==> src/rtl/ib_pipe_if.sv <==
// Internal bus word channel: data plus active-low framing and handshake.
interface ib_pipe_if #(
  parameter int unsigned DATA_WIDTH = 64
);
  logic [DATA_WIDTH-1:0] data;
  logic                  sop_n;
  logic                  eop_n;
  logic                  src_rdy_n;
  logic                  dst_rdy_n;

  // Source side of the channel.
  modport master (
    output data,
    output sop_n,
    output eop_n,
    output src_rdy_n,
    input  dst_rdy_n
  );

  // Sink side of the channel.
  modport slave (
    input  data,
    input  sop_n,
    input  eop_n,
    input  src_rdy_n,
    output dst_rdy_n
  );
endinterface

==> src/rtl/ib_pipe.sv <==
// Two-slot (main + skid) register pipe for the internal bus. Fully registered in both
// directions: outputs come straight from the main slot and the upstream ready is a flop,
// so no combinational path crosses the stage.
module ib_pipe #(
  parameter int unsigned DATA_WIDTH = 64
) (
  input  logic        clk_i,
  input  logic        reset_i,
  ib_pipe_if.slave    in_i,
  ib_pipe_if.master   out_o
);

  typedef enum logic [1:0] {StEmpty, StOne, StFull} state_e;

  state_e                state_q, state_d;
  logic [DATA_WIDTH-1:0] main_data_q, main_data_d;
  logic                  main_sop_n_q, main_sop_n_d;
  logic                  main_eop_n_q, main_eop_n_d;
  logic [DATA_WIDTH-1:0] skid_data_q, skid_data_d;
  logic                  skid_sop_n_q, skid_sop_n_d;
  logic                  skid_eop_n_q, skid_eop_n_d;
  logic                  in_rdy_n_q;

  logic in_xfer;
  logic out_xfer;
  logic out_vld;

  assign out_vld  = (state_q != StEmpty);
  assign in_xfer  = ~in_i.src_rdy_n & ~in_rdy_n_q;
  assign out_xfer = out_vld & ~out_o.dst_rdy_n;

  // Next-state and slot-load decisions.
  always_comb begin
    state_d      = state_q;
    main_data_d  = main_data_q;
    main_sop_n_d = main_sop_n_q;
    main_eop_n_d = main_eop_n_q;
    skid_data_d  = skid_data_q;
    skid_sop_n_d = skid_sop_n_q;
    skid_eop_n_d = skid_eop_n_q;
    unique case (state_q)
      StEmpty: begin
        if (in_xfer) begin
          main_data_d  = in_i.data;
          main_sop_n_d = in_i.sop_n;
          main_eop_n_d = in_i.eop_n;
          state_d      = StOne;
        end
      end
      StOne: begin
        if (in_xfer && out_xfer) begin
          // Main drains and refills in the same cycle.
          main_data_d  = in_i.data;
          main_sop_n_d = in_i.sop_n;
          main_eop_n_d = in_i.eop_n;
        end else if (in_xfer) begin
          skid_data_d  = in_i.data;
          skid_sop_n_d = in_i.sop_n;
          skid_eop_n_d = in_i.eop_n;
          state_d      = StFull;
        end else if (out_xfer) begin
          state_d = StEmpty;
        end
      end
      StFull: begin
        // Upstream ready is deasserted here, so only the output side can move.
        if (out_xfer) begin
          main_data_d  = skid_data_q;
          main_sop_n_d = skid_sop_n_q;
          main_eop_n_d = skid_eop_n_q;
          state_d      = StOne;
        end
      end
      default: state_d = StEmpty;
    endcase
  end

  // State, slots and registered upstream ready; reset discards both slots.
  always_ff @(posedge clk_i) begin
    if (reset_i) begin
      state_q      <= StEmpty;
      main_data_q  <= '0;
      main_sop_n_q <= 1'b1;
      main_eop_n_q <= 1'b1;
      skid_data_q  <= '0;
      skid_sop_n_q <= 1'b1;
      skid_eop_n_q <= 1'b1;
      in_rdy_n_q   <= 1'b1;
    end else begin
      state_q      <= state_d;
      main_data_q  <= main_data_d;
      main_sop_n_q <= main_sop_n_d;
      main_eop_n_q <= main_eop_n_d;
      skid_data_q  <= skid_data_d;
      skid_sop_n_q <= skid_sop_n_d;
      skid_eop_n_q <= skid_eop_n_d;
      in_rdy_n_q   <= (state_d == StFull);
    end
  end

  assign in_i.dst_rdy_n  = in_rdy_n_q;
  assign out_o.data      = main_data_q;
  assign out_o.sop_n     = main_sop_n_q;
  assign out_o.eop_n     = main_eop_n_q;
  assign out_o.src_rdy_n = ~out_vld;

endmodule

==> src/flat_wrapper.sv <==
// flat-port wrapper written by rule: the top's interface ports become plain ports
module ib_pipe_flat 
#(
  parameter int unsigned DATA_WIDTH = 64
)
  (clk_i, reset_i, in_i_data, in_i_sop_n, in_i_eop_n, in_i_src_rdy_n, in_i_dst_rdy_n, out_o_data, out_o_sop_n, out_o_eop_n, out_o_src_rdy_n, out_o_dst_rdy_n);
  ib_pipe_if #(.DATA_WIDTH(DATA_WIDTH)) in_i_i ();
  ib_pipe_if #(.DATA_WIDTH(DATA_WIDTH)) out_o_i ();
  input  logic clk_i;
  input  logic reset_i;
  input wire logic [$bits(in_i_i.data)-1:0] in_i_data;
  input wire logic [$bits(in_i_i.sop_n)-1:0] in_i_sop_n;
  input wire logic [$bits(in_i_i.eop_n)-1:0] in_i_eop_n;
  input wire logic [$bits(in_i_i.src_rdy_n)-1:0] in_i_src_rdy_n;
  output wire logic [$bits(in_i_i.dst_rdy_n)-1:0] in_i_dst_rdy_n;
  output wire logic [$bits(out_o_i.data)-1:0] out_o_data;
  output wire logic [$bits(out_o_i.sop_n)-1:0] out_o_sop_n;
  output wire logic [$bits(out_o_i.eop_n)-1:0] out_o_eop_n;
  output wire logic [$bits(out_o_i.src_rdy_n)-1:0] out_o_src_rdy_n;
  input wire logic [$bits(out_o_i.dst_rdy_n)-1:0] out_o_dst_rdy_n;
  assign in_i_i.data = in_i_data;
  assign in_i_i.sop_n = in_i_sop_n;
  assign in_i_i.eop_n = in_i_eop_n;
  assign in_i_i.src_rdy_n = in_i_src_rdy_n;
  assign in_i_dst_rdy_n = in_i_i.dst_rdy_n;
  assign out_o_data = out_o_i.data;
  assign out_o_sop_n = out_o_i.sop_n;
  assign out_o_eop_n = out_o_i.eop_n;
  assign out_o_src_rdy_n = out_o_i.src_rdy_n;
  assign out_o_i.dst_rdy_n = out_o_dst_rdy_n;
  ib_pipe #(.DATA_WIDTH(DATA_WIDTH)) u_core (.clk_i(clk_i), .reset_i(reset_i), .in_i(in_i_i), .out_o(out_o_i));
endmodule
==> config.mk <==
export PLATFORM = asap7
export DESIGN_NAME = ib_pipe_flat
export DESIGN_NICKNAME = d
export VERILOG_FILES = /design/src/rtl/ib_pipe_if.sv /design/src/rtl/ib_pipe.sv /design/src/flat_wrapper.sv
export SDC_FILE = /design/constraint.sdc
export NUM_CORES = 1
export LEC_CHECK = 0
export BUFFER_PORTS_ARGS = -buffer_cell BUFx2_ASAP7_75t_R
export CAP_MARGIN = 20
export CORE_MARGIN = 1.2
export CORE_UTILIZATION = 30
export CORNER = BC
export DETAILED_ROUTE_END_ITERATION = 8
export PLACE_DENSITY = 0.6
export SLEW_MARGIN = 30
export SYNTH_ARGS = -nofsm -noshare
export SYNTH_HDL_FRONTEND = slang
export SYNTH_SLANG_ARGS = --single-unit
==> constraint.sdc <==
# times in ps, capacitances in fF
create_clock -name clk_i -period 490 [get_ports clk_i]
set_clock_uncertainty 10 [all_clocks]
set_input_delay 73.5 -clock clk_i [delete_from_list [all_inputs] [get_ports clk_i]]
set_output_delay 73.5 -clock clk_i [all_outputs]
set_load 0.5 [all_outputs]
-- Yosys cells after proc, flatten, opt, wreduce, memory -nomap -nowiden
Index checks and enable logic that the tools add are counted.
- flip-flop bits (word level): 135
- bits of input ports: 70
- output and inout port bits: 68
- logic and storage cells: 45
- equal/unequal tests: 6
- mux-type cells: 18
- bitwise logic cells: 7
- reduce and logical (&&, ||, !) cells: 6
- operator list (cell ; count):
    $mux W64 ; 3
    $pmux W64 S3 ; 1
    $mux W2 ; 5
    $mux W1 ; 6
    $ne A2 B1 Y1 const B ; 3
    $pmux W1 S3 ; 2
    $pmux W2 S3 ; 1
    $not A1 Y1 ; 5
    $eq A2 B2 Y1 const B ; 2
    $reduce_and A4 Y1 ; 1
    $reduce_and A3 Y1 ; 1
    $reduce_bool A3 Y1 ; 1
    $and A1 B1 Y1 ; 2
    $eq A2 B1 Y1 const B ; 1
    $logic_not A2 Y1 ; 1
    $reduce_bool A2 Y1 ; 1
    $logic_and A1 B1 Y1 ; 1

-- Depth between registers and ports, before layout
Gate-level depths: netlist of run 1.
- depth in word-level cells: 7
- depth in mapped cells: 7
- mapped depth without buffers: 4

-- Worst setup path before layout of run 1
No wires, ideal clock.
- path kind: input port to flip-flop
- start: in out_o_dst_rdy_n
- end: reg u_core.skid_data_q[23]
- library setup time: 15.2 ps
- arrival: 187.1 ps
- required time: 464.8 ps
- path slack: 277.7 ps
- stages: 6
- path buffers: 2
- cells stage by stage: INVx1 OR5x1 BUFx3 BUFx2 NAND2x1 OA211x2
- cells in the longest elaborated chain, start to end: 5
- ends and longest elaborated chain (element ; line ; source):
    from (decl) ; flat_wrapper.sv:20 ; input wire logic [$bits(out_o_i.dst_rdy_n)-1:0] out_o_dst_rdy_n;
    $not A1 Y1 ; ib_pipe.sv:30 ; assign out_xfer = out_vld & ~out_o.dst_rdy_n;
    $and A1 B1 Y1 ; ib_pipe.sv:30 ;
    $logic_and A1 B1 Y1 ; ib_pipe.sv:51 ; if (in_xfer && out_xfer) begin
    $not A1 Y1 (no line) ; - ;
    $reduce_and A3 Y1 (no line) ; - ;
    to (signal assigned) ; ib_pipe.sv:94 ; skid_data_q <= skid_data_d;
    to (decl) ; ib_pipe.sv:19 ; logic [DATA_WIDTH-1:0] skid_data_q, skid_data_d;
Every way passes these cells.
A chain may end at the register's enable or synchronous reset.

-- Final worst setup path of run 1
- start: reg u_core.state_q[0]
- end: reg u_core.skid_data_q[45]
- cells in the longest elaborated chain, start to end: 5
- elaborated cells between the ends (all ways): 6
- those cells by class: eq/ne (1); bitwise (2); reduce/logical (3)
- ends and longest elaborated chain (element ; line ; source):
    from (decl) ; ib_pipe.sv:15 ; state_e state_q, state_d;
    from (signal assigned) ; ib_pipe.sv:81 ; state_q <= StEmpty;
    from (signal assigned) ; ib_pipe.sv:90 ; state_q <= state_d;
    $reduce_bool A2 Y1 ; ib_pipe.sv:28 ; assign out_vld = (state_q != StEmpty);
    $and A1 B1 Y1 ; ib_pipe.sv:30 ;
    $logic_and A1 B1 Y1 ; ib_pipe.sv:51 ;
    $not A1 Y1 (no line) ; - ;
    $reduce_and A3 Y1 (no line) * ; - ;
Every way passes the cells marked *; elsewhere a longest branch is shown, timed or not.

==> reports/results.md, run 1 <==
* CTS root buf: BUFx4_ASAP7_75t_R
* category of the worst setup path launch point: flip-flop
* required time at the worst-slack endpoint: 531 ps
* sequential area share after synthesis: 0.389
* CTS H-Tree Depth: 4
* pin count of the biggest net entering global routing: 81
* share of post-route cells with drive strength above 1: 0.465
* buffers inserted during post-CTS setup optimization: 0
* total congestion overflow: 0
* DP Wirelength: 1460 um
* hold path start: in_i_data[50]
* hold bufs inserted after CTS: 0
* number of routed nets with antenna violations: 0
* Pre-Repair DR Iteration Count: 4
* Row Count: 67
* Synth top area share: 0.389
* final critical-path share of the clock period: 0.770
* Routed M2 length: 963 um
* design area: 114 um^2
* number of buffers added by the clock tree synthesis step: 17
* flop and latch count out of synthesis: 135
* area added between synthesis and finish: 13.0%
* maximum clock frequency: 2650 MHz
* number of design rule violations left after detail routing: 0
* utilization after layout: 0.346
* cell types occupying the most area after synthesis: DFFHQNx1_ASAP7_75t_R 39%, OA211x2_ASAP7_75t_R 23%, AO21x1_ASAP7_75t_R 7.9%
* CTS clock-pin slew for the worst setup and hold paths: 14 ps
* launch point of the worst path: u_core.state_q[0]
* GR Util All Layers: 0.0633
* transition time at the pin with the least slew margin: 227 ps
* final wirelength: 2300 um
* commonest non-fill, non-tap cells in the layout: 196 x OA211x2_ASAP7_75t_R, 138 x BUFx2_ASAP7_75t_R, 134 x INVx1_ASAP7_75t_R, 134 x DFFHQNx1_ASAP7_75t_R, 91 x AO21x1_ASAP7_75t_R
* Chip Width: 20.8 um
* worst skew pair latency: 63 ps
* outcome: complete, no violations
* final hold violations: 0
* Nets: 984
* number of port buffers: 137
* via total after detailed routing: 7493
* endpoint class of the critical path: flip-flop
* count of cells resized by post-cts repair: 0
* crit-path max FO: 80
* DR iter-0 viols: 182
* number of top-level pins: 138
* path type of the worst min-delay path: primary input to flip-flop
* post-route insts no fill: 1060
* crit path DAT: 418 ps
* Synth Area per Inst: 0.121 um^2
* Longest Clk Path Bufs: 2
* PD cells: 9160 nW/um^2
* gp weighted congestion: 0.528
* Syn. warnings: 1
* global-route wire length before repair: 3530 um
* Crit Path Category: flip-flop to flip-flop
* Avg WL per Cell: 2.17 um
* height of the chip: 20.8 um
* Vias/cell: 7.07
* via count of the first global-routing pass: 6764
* number of different library cells in the post-synthesis netlist: 23
* Total Negative Setup Slacks: 0 ps
* max-capacitance violation count: 0
* largest area contributor in the netlist: DFFHQNx1_ASAP7_75t_R
* cell count after placement: 1029
* number of slew-limit violations in the final report: 0
* Post-Synthesis Cell Area: 101 um^2
* IR Drop Worst-Case VDD: 0.00262 V
* area of the die: 432 um^2
* launch instance of the worst register-to-register path: u_core.state_q[0]
* WL M4: 180 um
* leak pwr: 71.9 nW
* setup repair after global routing missed its margin: no
* core box area: 331 um^2
* synthesized netlist net count: 906
* number of instances in the synthesized netlist: 836
* Num Clock Sinks: 135
* time the final worst path needs with I/O delays and setup: 377 ps
* Max transition margin: 0.291
* wire length on M3: 1040 um
* DP Area: 109 um^2
* Setup Viol. Count Final: 0
* commonest non-fill, non-tap cell in the layout: OA211x2_ASAP7_75t_R
* CTS tree: built
* # diodes: 0
* initial cell density of the core: 0.306
[stage by stage]
| step | power (mW) | hold WS [ps] | setup WS (ps) |
|---|---|---|---|
| floorplan | 0.556 | 36.0 | 278 |
| global placement | 0.589 | 37.0 | 167 |
| detailed placement | 0.590 | 36.9 | 163 |
| CTS | 1.06 | 18.2 | 145 |
| global route | 1.07 | 17.5 | 116 |
| finish | 1.05 | 21.6 | 113 |
[routing by layer]
metal / vias to the layer above / part of all wire / GRT usage
M4: 109 / 0.078 / 0.0234
M7: - / 0 / 0
M5: 0 / 0.050 / 0.0253
M1: 2991 / - / -
M6: 0 / 0 / 0
M2: 4001 / 0.42 / 0.147
M3: 392 / 0.45 / 0.115
[worst max-delay path: stages, from the launching register on]
cell                  delay (ps)
DFFHQNx2_ASAP7_75t_R          89
BUFx3_ASAP7_75t_R             48
OR5x2_ASAP7_75t_R             49
BUFx6f_ASAP7_75t_R            26
NAND2x1_ASAP7_75t_R           28
OA211x2_ASAP7_75t_R           24
[layout make-up]
cell class / count / area [um^2]
clock inverter: 8 / 0.671
clock buffer: 23 / 4.90
fill: 1645 / 217
multi-input combinational: 476 / 48.6
inverter: 138 / 6.12
timing repair buffer: 146 / 10.9
tap: 134 / 3.91
sequential: 135 / 39.4
[kinds of logic (layout without fill, tap and decap cells)]
kind of cell | Yosys count | count (layout) | share of synthesized area
AOI/OAI and AO/OA | 335 | 335 | 0.356
DFF | 135 | 135 | 0.389
and+or+nand+nor | 141 | 141 | 0.122
buffers and inverters | 225 | 315 | 0.133
[final timing paths]
kind	depth (start not counted)	slack, ps	end
max	5	113	u_core.skid_data_q[45]
max reg2reg	5	113	u_core.skid_data_q[45]
min	2	22	u_core.skid_data_q[50]
min reg2reg	2	37	u_core.skid_sop_n_q
[Yosys cell counts (all sizes together)]
cell,number
AND2,2
AND3,3
AO21,130
AO211,2
AOI211,1
BUF,87
DFFHQN,135
INV,138
NAND2,67
NOR2,64
OA21,4
OA211,196
OAI21,2
OR2,2
OR3,2
OR5,1
[where the power goes]
part	switching, mW	total (mW)	internal (mW)
logic	0.0544	0.123	0.0688
registers	0.0138	0.452	0.439
clock network	0.182	0.472	0.291
total	0.250	1.05	0.798
[registers in the layout, indices dropped and copies added, names as in the netlist]
register / flops
u_core.skid_eop_n_q: 1
u_core.skid_data_q: 64
u_core.out_o.eop_n: 1
u_core.out_o.data: 64
u_core.skid_sop_n_q: 1
u_core.in_i.dst_rdy_n: 1
u_core.state_q: 2
u_core.out_o.sop_n: 1
(Power assumes the default switching activity.)
==> inputs of run 2 (changes only) <==
==> constraint.sdc (replaced) <==
# times in ps, capacitances in fF
create_clock -name clk_i -period 360 [get_ports clk_i]
set_clock_uncertainty 10 [all_clocks]
set_input_delay 54 -clock clk_i [delete_from_list [all_inputs] [get_ports clk_i]]
set_output_delay 54 -clock clk_i [all_outputs]
set_load 0.5 [all_outputs]
==> reports/results.md, run 2 (synthesis gave the netlist of run 1 again) <==
* number of top-level pins: 138, unchanged
* Row Count: 67, unchanged
* time the final worst path needs with I/O delays and setup: 289 ps, was 377 ps
* gp weighted congestion: 0.526, was 0.528
* Pre-Repair DR Iteration Count: 3, was 4
* Crit Path Category: flip-flop to flip-flop, unchanged
* pin count of the biggest net entering global routing: 85, was 81
* maximum clock frequency: 3460 MHz, was 2650 MHz
* DP Area: 110 um^2, was 109 um^2
* category of the worst setup path launch point: flip-flop, unchanged
* share of post-route cells with drive strength above 1: 0.492, was 0.465
* commonest non-fill, non-tap cell in the layout: OA211x2_ASAP7_75t_R, unchanged
* Worst Reg2Reg Path Length in Cells: 6, was 5
* Nets: 1033, was 984
* number of slew-limit violations in the final report: 0, unchanged
* leak pwr: 77.2 nW, was 71.9 nW
* wire length on M3: 1160 um, was 1040 um
* number of design rule violations left after detail routing: 0, unchanged
* post-route worst setup slack: 70.9 ps, was 113 ps
* area added between synthesis and finish: 18.4%, was 13.0%
* pre-CTS WS: 103 ps, was 163 ps
* final critical-path share of the clock period: 0.803, was 0.770
* # diodes: 0, unchanged
* area used by multi-input combinational logic: 48.6 um^2, unchanged
* utilization after layout: 0.362, was 0.346
* Chip Width: 20.8 um, unchanged
* required time at the worst-slack endpoint: 403 ps, was 531 ps
* CTS tree: built, unchanged
* WL M4: 152 um, was 180 um
* CTS clock-pin slew for the worst setup and hold paths: 12 ps, was 14 ps
* PD cells: 13200 nW/um^2, was 9160 nW/um^2
* CTS root buf: BUFx4_ASAP7_75t_R, unchanged
* number of port buffers: 137, unchanged
* Max transition margin: 0.572, was 0.291
* FILL cells: 1615, was 1645
* max-capacitance violation count: 0, unchanged
* path type of the worst min-delay path: primary input to flip-flop, unchanged
* number of routed nets with antenna violations: 0, unchanged
* number of buffers added by the clock tree synthesis step: 17, unchanged
* final hold violations: 0, unchanged
* commonest non-fill, non-tap cells in the layout: 196 x OA211x2_ASAP7_75t_R, 180 x BUFx2_ASAP7_75t_R, 134 x INVx1_ASAP7_75t_R, 134 x DFFHQNx1_ASAP7_75t_R, 91 x AO21x1_ASAP7_75t_R, was 196 x OA211x2_ASAP7_75t_R, 138 x BUFx2_ASAP7_75t_R, 134 x INVx1_ASAP7_75t_R, 134 x DFFHQNx1_ASAP7_75t_R, 91 x AO21x1_ASAP7_75t_R
* total congestion overflow: 0, unchanged
* transition time at the pin with the least slew margin: 137 ps, was 227 ps
* area of the die: 432 um^2, unchanged
* Vias/cell: 6.98, was 7.07
* design area: 120 um^2, was 114 um^2
* Avg WL per Cell: 2.18 um, was 2.17 um
* crit path DAT: 332 ps, was 418 ps
* Longest Clk Path Bufs: 2, unchanged
* crit-path max FO: 64, was 80
* endpoint class of the critical path: flip-flop, unchanged
* worst skew pair latency: 64 ps, was 63 ps
* global-route wire length before repair: 3710 um, was 3530 um
* DR iter-0 viols: 162, was 182
* Setup Viol. Count Final: 0, unchanged
* final wirelength: 2420 um, was 2300 um
* DP Wirelength: 1470 um, was 1460 um
* initial cell density of the core: 0.306, unchanged
* via count of the first global-routing pass: 7201, was 6764
* Routed M2 length: 999 um, was 963 um
* IR Drop Worst-Case VDD: 0.00423 V, was 0.00262 V
* GR Util All Layers: 0.0670, was 0.0633
* Num Clock Sinks: 135, unchanged
* core box area: 331 um^2, unchanged
* outcome: complete, no violations, unchanged
* CTS H-Tree Depth: 4, unchanged
* Worst Hold Depth: 2, unchanged
* Total Negative Setup Slacks: 0 ps, unchanged
* via total after detailed routing: 7736, was 7493
* height of the chip: 20.8 um, unchanged
* sequential cell area: 39.4 um^2, unchanged
* setup repair after global routing missed its margin: no, unchanged
==> run 2: changes by cell type in the layout (fill, tap and decap cells not counted) <==
cell | previous run | this run
BUFx2_ASAP7_75t_R | 138 | 180
BUFx24_ASAP7_75t_R | 2 | 5
INVx5_ASAP7_75t_R | 3 | 1
BUFx12_ASAP7_75t_R | 2 | 4
BUFx16f_ASAP7_75t_R | 0 | 1
INVx3_ASAP7_75t_R | 7 | 5
BUFx3_ASAP7_75t_R | 7 | 8
BUFx6f_ASAP7_75t_R | 2 | 6
==> run 2: path summary, 6_finish.rpt <==
kind	startpoint	slack, ps	to
worst min register to register	u_core.skid_sop_n_q	38	u_core.skid_sop_n_q
worst max register to register	u_core.state_q[1]	71	u_core.skid_data_q[37]
worst min-delay path	in_i_data[16]	3	u_core.skid_data_q[16]
worst max-delay path	u_core.state_q[1]	71	u_core.skid_data_q[37]
==> run 2: routing by layer <==
layer | global-route usage | part of all wire | vias up
M6 | 0 | 0 | 2
M2 | 0.150 | 0.41 | 4161
M5 | 0.0252 | 0.046 | 2
M3 | 0.133 | 0.48 | 380
M4 | 0.0187 | 0.063 | 102
M1 | - | - | 3089
M7 | 0 | 0 | -
==> run 2: power by group <==
part | switching, mW | total [mW] | internal, mW
combinational | 0.0816 | 0.184 | 0.102
sequential | 0.0154 | 0.612 | 0.597
clock | 0.248 | 0.782 | 0.535
total | 0.345 | 1.58 | 1.23
==> run 2: area by class of cell <==
type                    count  share of cell area
multi-input cells         476               0.405
clock inverters             4             0.00268
flip-flops and latches    135               0.328
repair buffers            195               0.125
clock buffers              27              0.0551
inverters                 138              0.0511
well taps                 134              0.0326
==> run 2: metrics by stage <==
step                std cells  power [mW]  hold slack (ps)
finish                   1109        1.58             2.94
global route             1109        1.61            0.303
CTS                      1098        1.59           0.0717
detailed placement       1034       0.805             37.1
global placement         1034       0.804             37.0
floorplan                 836       0.757             36.0
==> run 2: worst max-delay path, cell delays in order (launching register included) <==
cell                  delay (ps)
DFFHQNx1_ASAP7_75t_R          53
INVx3_ASAP7_75t_R             31
OR5x2_ASAP7_75t_R             46
BUFx6f_ASAP7_75t_R            19
BUFx16f_ASAP7_75t_R           26
NAND2x1_ASAP7_75t_R           21
OA211x2_ASAP7_75t_R           22
==> run 2: what timing repair did <==
item,in CTS,in global routing
resized for setup,0,0
endpoints found under the hold margin,33,10
setup buffers,0,0
hold buffers,33,10
==> inputs of run 3 (changes only) <==
==> constraint.sdc (replaced) <==
# times in ps, capacitances in fF
create_clock -name clk_i -period 270 [get_ports clk_i]
set_clock_uncertainty 10 [all_clocks]
set_input_delay 40.5 -clock clk_i [delete_from_list [all_inputs] [get_ports clk_i]]
set_output_delay 40.5 -clock clk_i [all_outputs]
set_load 0.5 [all_outputs]
==> reports/results.md, run 3 (synthesis gave the netlist of run 1 again) <==
* CTS tree: built, unchanged
* share of post-route cells with drive strength above 1: 0.548, was 0.492
* # diodes: 0, unchanged
* required time at the worst-slack endpoint: 220 ps, was 403 ps
* crit-path max FO: 25, was 64
* Chip Width: 20.8 um, unchanged
* height of the chip: 20.8 um, unchanged
* number of top-level pins: 138, unchanged
* utilization after layout: 0.383, was 0.362
* Vias/cell: 6.96, was 6.98
* max-capacitance violation count: 0, unchanged
* share of total power consumed by net switching: 0.249, was 0.218
* final hold violations: 0, unchanged
* transition time at the pin with the least slew margin: 102 ps, was 137 ps
* area added between synthesis and finish: 25.1%, was 18.4%
* DR iter-0 viols: 186, was 162
* endpoint class of the critical path: output port, was flip-flop
* proportion of power drawn by flip-flops and latches: 0.425, was 0.388
* crit path DAT: 187 ps, was 332 ps
* setup repair after global routing missed its margin: no, unchanged
* GR Util All Layers: 0.0702, was 0.0670
* DP Area: 111 um^2, was 110 um^2
* final critical-path share of the clock period: 0.880
* gp weighted congestion: 0.530, was 0.526
* worst skew pair latency: 63 ps, was 64 ps
* via count of the first global-routing pass: 7708, was 7201
* CTS H-Tree Depth: 4, unchanged
* CTS root buf: BUFx4_ASAP7_75t_R, unchanged
* pin count of the biggest net entering global routing: 83, was 85
* busiest metal layer after global routing: M2, unchanged
* commonest non-fill, non-tap cell in the layout: BUFx2_ASAP7_75t_R, was OA211x2_ASAP7_75t_R
* global-route wire length before repair: 3900 um, was 3710 um
* maximum clock frequency: 4210 MHz
* number of slew-limit violations in the final report: 0, unchanged
* Total Negative Setup Slacks: 0 ps, unchanged
* commonest non-fill, non-tap cells in the layout: 267 x BUFx2_ASAP7_75t_R, 196 x OA211x2_ASAP7_75t_R, 134 x INVx1_ASAP7_75t_R, was 196 x OA211x2_ASAP7_75t_R, 180 x BUFx2_ASAP7_75t_R, 134 x INVx1_ASAP7_75t_R, 134 x DFFHQNx1_ASAP7_75t_R, 91 x AO21x1_ASAP7_75t_R
* time the final worst path needs with I/O delays and setup: 238 ps
* total congestion overflow: 0, unchanged
* Pre-Repair DR Iteration Count: 4, was 3
* M3 track demand over resource in global routing: 0.141, was 0.133
* number of buffers added by the clock tree synthesis step: 17, unchanged
* initial cell density of the core: 0.306, unchanged
* outcome: complete, no violations, unchanged
* path type of the worst min-delay path: primary input to flip-flop, unchanged
* Setup Viol. Count Final: 0, unchanged
* M2 usage in global routing: 0.157, was 0.150
* M4 Use GR: 0.0169, was 0.0187
* Longest Clk Path Bufs: 2, unchanged
* number of port buffers: 137, unchanged
* design area: 127 um^2, was 120 um^2
* PD cells: 15200 nW/um^2, was 13200 nW/um^2
* Crit Path Category: flip-flop to output port, was flip-flop to flip-flop
* number of design rule violations left after detail routing: 0, unchanged
* via total after detailed routing: 8389, was 7736
* Max transition margin: 0.680, was 0.572
* part of the power in the clock network: 0.430, was 0.496
* Row Count: 67, unchanged
* category of the worst setup path launch point: flip-flop, unchanged
* Nets: 1130, was 1033
* Sw Pwr: 0.479 mW, was 0.345 mW
* Num Clock Sinks: 135, unchanged
* combinational share of power: 0.146, was 0.116
* CTS clock-pin slew for the worst setup and hold paths: 12 ps, about the same
* IR Drop Worst-Case VDD: 0.00497 V, was 0.00423 V
* Avg WL per Cell: 2.12 um, was 2.18 um
* leak pwr: 82.1 nW, was 77.2 nW
* core box area: 331 um^2, unchanged
* number of routed nets with antenna violations: 0, unchanged
* DP Wirelength: 1490 um, was 1470 um
* final wirelength: 2560 um, was 2420 um
* internal power of the cells: 1.44 mW, was 1.23 mW
* area of the die: 432 um^2, unchanged
-- run 3: worst max-delay path: stages (launching register included) --
cell	delay, ps
DFFHQNx2_ASAP7_75t_R	46
BUFx3_ASAP7_75t_R	17
BUFx3_ASAP7_75t_R	23
AND2x2_ASAP7_75t_R	23
BUFx2_ASAP7_75t_R	13
-- run 3: power groups by stage --
stage,logic (mW),registers (mW),clock network [mW]
floorplan,0.172,0.837,0
global placement,0.235,0.841,0
detailed placement,0.235,0.841,0
CTS,0.274,0.818,0.834
global route,0.294,0.818,0.858
finish,0.280,0.816,0.825
-- run 3: what timing repair did --
item                                   CTS  global route
setup endpoints to repair                0            19
setup buffers                            0             5
hold buffers                           121             9
endpoints found under the hold margin   70             9
resized for setup                        0            10
-- run 3: through the flow --
step	setup slack [ps]	hold WS, ps	total power, mW	cells
2_1_floorplan	82.6	36.0	1.01	836
6_report	32.5	3.12	1.92	1206
5_1_grt	24.2	0.956	1.97	1206
3_5_place_dp	41.2	37.2	1.08	1039
3_3_place_gp	28.1	37.1	1.08	1039
4_1_cts	9.46	0.204	1.93	1191
-- run 3: layout make-up --
type                            instances  area (um^2)
Clock buffer                           22         4.51
Clock inverter                          9        0.744
Fill cell                            1629          204
Inverter                              138         6.12
Multi-Input combinational cell        476         49.1
Sequential cell                       135         39.4
Tap cell                              134         3.91
Timing Repair Buffer                  292         22.9
-- run 3: per-layer routing --
layer,up-vias,wire [um]
M5,0,111
M7,-,0
M6,0,0
M3,464,1250
M4,111,171
M2,4531,1020
M1,3283,-
-- run 3: path summary, 6_finish.rpt --
path | startpoint | to | slack [ps] | cells after the start
min | in_i_data[63] | u_core.skid_data_q[63] | 3 | 3
max reg2reg | u_core.state_q[0] | u_core.out_o.data[45] | 45 | 6
min reg2reg | u_core.skid_sop_n_q | u_core.skid_sop_n_q | 38 | 2
max | u_core.state_q[0] | out_o_src_rdy_n | 32 | 4
